## src/rtl/alu_arbiter.sv

```systemverilog
// Two-requester arbiter in front of one shared combinational ALU, with a one-entry response slot.
// Round-robin by default; define ALU_ARB_FIXED_PRIO_EN for fixed priority (req0 always wins).
module alu_arbiter #(
    parameter int unsigned XLEN = 32
) (
    input  logic            clk,
    input  logic            rst_n,

    input  logic            req0_valid,
    output logic            req0_ready,
    input  logic [XLEN-1:0] req0_in1,
    input  logic [XLEN-1:0] req0_in2,
    input  logic [3:0]      req0_funct,

    input  logic            req1_valid,
    output logic            req1_ready,
    input  logic [XLEN-1:0] req1_in1,
    input  logic [XLEN-1:0] req1_in2,
    input  logic [3:0]      req1_funct,

    output logic [XLEN-1:0] alu_in1,
    output logic [XLEN-1:0] alu_in2,
    output logic [3:0]      alu_funct,
    input  logic [XLEN-1:0] alu_result,

    output logic            rsp_valid,
    input  logic            rsp_ready,
    output logic            rsp_id,
    output logic [XLEN-1:0] rsp_data,
    output logic            rsp_err
);

    localparam int unsigned FUNCT_W = 4;

    typedef struct packed {
        logic [XLEN-1:0]    in1;
        logic [XLEN-1:0]    in2;
        logic [FUNCT_W-1:0] funct;
    } alu_op_t;

    alu_op_t         op0_c;
    alu_op_t         op1_c;
    alu_op_t         op_sel_c;
    logic            slot_free_c;
    logic            grant0_c;
    logic            grant1_c;
    logic            grant_any_c;
    logic            illegal_c;
    logic [XLEN-1:0] result_c;

    assign op0_c = {req0_in1, req0_in2, req0_funct};
    assign op1_c = {req1_in1, req1_in2, req1_funct};

    // Slot accepts a new op when empty or being drained this cycle.
    assign slot_free_c = ~rsp_valid | rsp_ready;

`ifdef ALU_ARB_FIXED_PRIO_EN
    always_comb begin
        grant0_c = 1'b0;
        grant1_c = 1'b0;
        if (rst_n && slot_free_c) begin
            if (req0_valid) begin
                grant0_c = 1'b1;
            end else if (req1_valid) begin
                grant1_c = 1'b1;
            end
        end
    end
`else
    logic last_grant;

    // Round-robin: on contention the requester not granted last wins.
    always_comb begin
        grant0_c = 1'b0;
        grant1_c = 1'b0;
        if (rst_n && slot_free_c) begin
            if (req0_valid && req1_valid) begin
                grant0_c = last_grant;
                grant1_c = ~last_grant;
            end else if (req0_valid) begin
                grant0_c = 1'b1;
            end else if (req1_valid) begin
                grant1_c = 1'b1;
            end
        end
    end

    // Reset to 1 so req0 wins the first contention.
    always_ff @(posedge clk or negedge rst_n) begin
        if (!rst_n) begin
            last_grant <= 1'b1;
        end else if (grant_any_c) begin
            last_grant <= grant1_c;
        end
    end
`endif

    assign grant_any_c = grant0_c | grant1_c;
    assign req0_ready  = grant0_c;
    assign req1_ready  = grant1_c;

    // Operand mux toward the shared ALU; idle drives all-zero.
    always_comb begin
        op_sel_c = '0;
        if (grant1_c) begin
            op_sel_c = op1_c;
        end else if (grant0_c) begin
            op_sel_c = op0_c;
        end
    end

    assign alu_in1   = op_sel_c.in1;
    assign alu_in2   = op_sel_c.in2;
    assign alu_funct = op_sel_c.funct;

    always_comb begin
        illegal_c = 1'b0;
        case (op_sel_c.funct)
            4'b0010, 4'b0011, 4'b1010, 4'b1011: illegal_c = 1'b1;
            default:                            illegal_c = 1'b0;
        endcase
    end

    // Illegal codes never let the ALU's undefined output into the response.
    assign result_c = illegal_c ? '0 : alu_result;

    always_ff @(posedge clk or negedge rst_n) begin
        if (!rst_n) begin
            rsp_valid <= 1'b0;
            rsp_id    <= 1'b0;
            rsp_data  <= '0;
            rsp_err   <= 1'b0;
        end else if (grant_any_c) begin
            rsp_valid <= 1'b1;
            rsp_id    <= grant1_c;
            rsp_data  <= result_c;
            rsp_err   <= illegal_c;
        end else if (rsp_ready) begin
            rsp_valid <= 1'b0;
        end
    end

endmodule

```

## config.mk

```make
export PLATFORM = asap7
export DESIGN_NAME = alu_arbiter
export DESIGN_NICKNAME = d
export VERILOG_FILES = /design/src/rtl/alu_arbiter.sv
export SDC_FILE = /design/constraint.sdc
export NUM_CORES = 1
export LEC_CHECK = 0
export BUFFER_PORTS_ARGS = -buffer_cell BUFx2_ASAP7_75t_R
export CAP_MARGIN = 5
export CORE_MARGIN = 1.2
export CORE_UTILIZATION = 25
export CORNER = BC
export CTS_BUF_LIST = BUFx4_ASAP7_75t_R BUFx8_ASAP7_75t_R
export DETAILED_ROUTE_END_ITERATION = 7
export PLACE_DENSITY = 0.65
export REMOVE_ABC_BUFFERS = 1
export SYNTH_ARGS = -nofsm -noshare
export SYNTH_HDL_FRONTEND = slang
export SYNTH_SLANG_ARGS = --single-unit
```

## constraint.sdc

```tcl
# times in ps, capacitances in fF
create_clock -name clk -period 194 [get_ports clk]
set_clock_uncertainty 20 [all_clocks]
set_input_delay 9.7 -clock clk [delete_from_list [all_inputs] [get_ports clk]]
set_output_delay 9.7 -clock clk [all_outputs]
set_load 5 [all_outputs]
```

==> run summary, run 1 <==
Drt drc: 0
IO Count: 278
Failing checks: setup timing
Antenna-violating nets left: 0
Sink Count: 36
Critical Path Start Type: register
RSZ-0062 raised after global routing: true
Layout cell share with drive strength beyond 1: 74.75%
PD cells: 17140 nW/um^2
Post-synthesis compound-gate area fraction: 45.11%
Core area: 124.9 um^2
Worst VDD drop: 11.32 mV
Fin. Hold Viols: 0
First-pass GRT wire length: 2459 um
CP max-delay cell: DFFASRHQNx1
Pin count of the biggest net entering global routing: 36
Total design power: 0.001232 W
Worst-Margin Slew: 112.7 ps
Max Cap Viol: 0
Main combinational cell family by area after synthesis: compound AO/OA/AOI/OAI gates
TritonCTS clock tree: built
Critical Path RT: 164 ps
Leak pwr: 38.34 nW
Antenna diode count: 0
Port bufs: 277
Max Slew Vio Count: 0
Drt total wl: 1773 um
Setup ws final: -46.66 ps
CTS Root Cell: BUFx4
Post-synth cell types: 14
M3 wire len: 770 um
Post-Synthesis Cells: 211
Worst-skew pair later-pin latency: 42 ps
Min Tclk post-route: 240.7 ps
Commonest cells in the netlist: AO22x1, INVx1, DFFASRHQNx1
Starting Density: 25.77%
Top-area cell type share of the netlist area: 42.39%
M4 WL: 331 um
Max FO, Critical Path: 8
Warnings, synthesis: 1
Mapped Area: 32.19 um^2
Period utilization: 124.1%
Chip Width: 13.75 um
Adder-Cell Fraction of Synth Area: 0%
Syn Area/Cell: 0.1526 um^2
Grt ovf: 0
Detailed placer's ending HPWL: 1231 um
Dominant cell type by area after synthesis: DFFASRHQNx1
TritonRoute pass-1 iters: 3
Register area share after synthesis: 42.39%
FFs w/ async S/R, synth: 100.0%
Largest cells by area after synthesis: DFFASRHQNx1, AO22x1, AO22x2
Most common cell in the netlist: AO22x1
CP Cell Sequence: OA21x2, OA211x2, BUFx4f, AOI22x1, INVx1, BUFx3
Non-filler instance count after layout: 771
Crit-path max cell delay: 44 ps
H-tree depth: 2
GRT Util Overall: 10.35%
Dpl cells: 596
Via/cell ratio: 6.075
Number of global-route vias before repair: 4507
Worst-path clk slew: 18 ps
Die height: 13.75 um
Fraction of synthesized cell area in xor and xnor cells: 0%
Seq cells post-synth: 36
Row cnt: 41
Area Overhead vs Synth: 123.3%
CTS buffer count: 5
Fmax: 4155 MHz
Final GP Congestion: 0.5940
Worst hold path class: input pin to register
Routed len/inst: 2.300 um
CP Capture Type: primary output
Synth Flop Type: DFFASRHQNx1
Vias post-DR: 4684
Outcome: complete, but fails checks
Critical path type: register to primary output
Setup violators final: 102
Die footprint: 189.0 um^2
Worst slew margin: 64.78%
WP data arrival: 211 ps
DRT iter0 DRCs: 43
Layout Nets: 861
M2 Wirelength: 513 um
CTS max path bufs: 2
Simple-gate share of the synthesized area: 1.087%
worst max-delay path, delay by kind of cell, from the launching register on:
| family | cells | cell delay [ps] |
|---|---|---|
| AOI/OAI and AO/OA | 3 | 74 |
| buffers and inverters | 3 | 47 |
| DFF | 1 | 44 |
cell usage in the layout (no fill, tap or decap):
master       netlist  layout
BUFx6f             4      27
BUFx4              0       5
OAI21x1            3       3
AO22x1            70      54
BUFx12f            0       1
DFFASRHQNx1       36      36
TIEHIx1            1      36
INVx3              0       1
OA21x2             2       2
INVx1             41      41
BUFx10             0       1
INVx2              0       1
OA211x2            1       2
BUFx3              1      63
AO22x2            31      47
INVx4              0       1
AND3x2             0       1
AOI22x1            1       1
BUFx4f             0       3
NAND2x1            3       3
BUFx2             16     360
final cells by class:
class	instances	area, um^2
Fill cell	573	53.06
Timing Repair Buffer	455	36.51
Multi-Input combinational cell	113	15.24
Sequential cell	36	13.65
Tap cell	82	2.391
Inverter	41	1.793
Tie cell	36	1.575
Clock buffer	5	0.5103
Clock inverter	3	0.2187
cell families after synthesis:
kind of cell	after synthesis
AO/OA/AOI/OAI	108
buffers and inverters	62
flip-flops	36
other	1
AND/OR/NAND/NOR	4
per-stage QoR:
step                      TNS (ps)  hold slack [ps]  cell area [um^2]  utilization (%)  worst slack (ps)
after floorplan              -8023           -36.09             31.89                -            -112.0
final                        -3088            2.565             71.88            57.53            -46.66
after global placement      -15.38           -1.110             55.70            44.58            -1.148
after global routing         -3807           0.8730             71.88            57.53            -54.79
after CTS                    -3049           -24.36             67.69            54.18            -45.18
after detailed placement    -17.61          -0.9565             55.70            44.58            -1.655
per-layer routing:
layer	global-route usage (%)	vias up
M4	9.294	145
M1	-	1702
M2	17.49	2342
M5	5.578	2
M3	19.21	493
M6	0	0
M7	0	-
flip-flops by register name (all words and copies together) (netlist names):
signal      cells
rsp_valid       1
last_grant      1
rsp_err         1
rsp_data       32
rsp_id          1
path summary, 6_finish.rpt:
| path | startpoint | to | slack (ps) | cells after the start |
|---|---|---|---|---|
| min in group asynchronous | rst_n | last_grant$_DFFE_PN1P_ | 6 | 7 |
| setup reg to reg | last_grant$_DFFE_PN1P_ | rsp_data[27]$_DFFE_PN0P_ | -9 | 6 |
| hold / removal | req1_funct[1] | rsp_err$_DFFE_PN0P_ | 3 | 5 |
| max in group asynchronous | rst_n | rsp_data[0]$_DFFE_PN0P_ | 90 | 7 |
| hold reg to reg | rsp_id$_DFFE_PN0P_ | rsp_id$_DFFE_PN0P_ | 19 | 1 |
| setup / recovery | rsp_valid$_DFFE_PN0P_ | alu_funct[2] | -47 | 6 |
repair_timing:
action,4_1_cts,5_1_grt
gates cloned,5,6
endpoints found under the setup margin,92,103
hold buffers,124,29
setup buffers,1,2
gates resized for setup,94,55
endpoints found under the hold margin,71,13
pin swaps,17,4
where the power goes:
group          switching (W)  internal (W)  leakage (nW)
combinational       0.000376      0.000361          33.8
clock               0.000101     0.0000693         0.527
sequential         0.0000209      0.000303          4.04
total               0.000499      0.000733          38.3
Note: power is estimated with default switching activity, not from simulation.
==> run 2: changes to the inputs <==
- SETUP_SLACK_MARGIN: unset -> 5.0
==> run 2 against run 1 <==
Compared with the run above: critical endpoint is now alu_in1[22]; sequential power is essentially flat; critical path depth shrank 1; core utilization grew 0.12 points; power up 0.40%; register-to-register slack lost 4 ps; first-iteration DRC count is 49% higher; setup slack worse by 0.27 ps; global-route usage barely moved; worst hold slack got worse by 0.12 ps; the run still ends with setup timing unresolved; final area grew 0.20%; combinational power barely moved; sequential cell count is the same.
==> run summary, run 2 (synthesized netlist as in run 1, its figures left out) <==
Worst VDD drop: 11.63 mV
Worst-path clk slew: 17 ps
Worst hold path class: input pin to register
Via/cell ratio: 6.088
Core Util, Final: 57.65%
CTS max path bufs: 2
IO Count: 278
Failing checks: setup timing
Worst-skew pair later-pin latency: 42 ps
Setup violators final: 95
Drt total wl: 1769 um
DRT iter0 DRCs: 64
Critical path type: register to primary output
Chip Width: 13.75 um
First-pass GRT wire length: 2464 um
Final GP Congestion: 0.5940
Grt ovf: 0
CTS buffer count: 5
Antenna-violating nets left: 0
RSZ-0062 raised after global routing: true
Critical Path RT: 164 ps
Dpl cells: 596
WP data arrival: 211 ps
Number of global-route vias before repair: 4504
Area Overhead vs Synth: 123.7%
Pin count of the biggest net entering global routing: 37
Core area: 124.9 um^2
Fmax: 4151 MHz
TritonRoute pass-1 iters: 3
H-tree depth: 2
Period utilization: 124.2%
Setup TNS: -3103 ps
Max Cap Viol: 0
Setup Slack @ Placement: -1.655 ps
Commonest non-fill, non-tap cell in the layout: BUFx2
Starting Density: 25.77%
CP Capture Type: primary output
Port bufs: 277
Most frequent cells in the layout: BUFx2, BUFx3, AO22x1
Vias post-DR: 4682
Setup ws final: -46.93 ps
Drt drc: 0
Layout Nets: 859
Worst slew margin: 62.59%
TritonCTS clock tree: built
Most flop-heavy register: rsp_data
Detailed placer's ending HPWL: 1231 um
PD cells: 17170 nW/um^2
Die footprint: 189.0 um^2
Max reg flops: 32
Outcome: complete, but fails checks
Max FO, Critical Path: 6
Worst-Margin Slew: 119.7 ps
GRT Util Overall: 10.37%
Row cnt: 41
Leak pwr: 38.76 nW
Fin. Hold Viols: 0
Non-filler instance count after layout: 769
Min Tclk post-route: 240.9 ps
Critical Path Start Type: register
Routed len/inst: 2.300 um
Die height: 13.75 um
CTS Root Cell: BUFx4
Sink Count: 36
Max Slew Vio Count: 0
Antenna diode count: 0
Layout cell share with drive strength beyond 1: 75.11%
[run 2: cell type report]
| type | instances | area [um^2] |
|---|---|---|
| fillers | 584 | 52.91 |
| repair buffers | 453 | 36.61 |
| multi-input cells | 113 | 15.28 |
| flip-flops and latches | 36 | 13.65 |
| well taps | 82 | 2.391 |
| inverters | 41 | 1.793 |
| tie cells | 36 | 1.575 |
| clock buffers | 5 | 0.5103 |
| clock inverters | 3 | 0.2187 |
[run 2: path summary, 6_finish.rpt]
path / depth (start not counted) / from / slack (ps) / to
min in group asynchronous: 4 / rst_n / 3 / rsp_valid$_DFFE_PN0P_
worst min-delay path: 5 / req1_funct[1] / 2 / rsp_err$_DFFE_PN0P_
worst max register to register: 6 / rsp_valid$_DFFE_PN0P_ / -13 / rsp_data[27]$_DFFE_PN0P_
max in group asynchronous: 4 / rst_n / 105 / last_grant$_DFFE_PN1P_
worst min register to register: 1 / rsp_id$_DFFE_PN0P_ / 19 / rsp_id$_DFFE_PN0P_
worst max-delay path: 5 / rsp_valid$_DFFE_PN0P_ / -47 / alu_in1[22]
[run 2: timing repair]
| item | in CTS | in global routing |
|---|---|---|
| setup buffers | 2 | 3 |
| resized for setup | 96 | 66 |
| pin swaps | 20 | 15 |
| cloned | 5 | 6 |
| setup endpoints to repair | 96 | 104 |
| hold endpoints to repair | 71 | 11 |
| hold buffers | 124 | 26 |
[run 2: power by group]
| part | leakage (nW) | switching (W) | internal (W) |
|---|---|---|---|
| clock | 0.527 | 0.000103 | 0.0000693 |
| sequential | 4.04 | 0.0000207 | 0.000303 |
| combinational | 34.2 | 0.000378 | 0.000364 |
| total | 38.8 | 0.000501 | 0.000736 |
[run 2: critical path: stages (launching register included)]
cell	delay [ps]
DFFASRHQNx1	44
OA21x2	22
OA211x2	40
BUFx3	23
AO22x1	20
BUFx3	17
[run 2: routing by layer]
layer  wire (um)  global-route usage (%)
M7             0                       0
M3           759                   18.86
M2           523                   18.12
M6             0                       0
M4           339                   9.232
M5           147                   5.578
[run 2: through the flow]
stage	power, W	cell area [um^2]	hold slack, ps
after CTS	0.001187	67.84	-24.36
after global placement	0.0009144	55.70	-1.110
after global routing	0.001276	72.03	1.034
after detailed placement	0.0009155	55.70	-0.9565
after floorplan	0.0006770	31.89	-36.09
final	0.001237	72.03	2.444
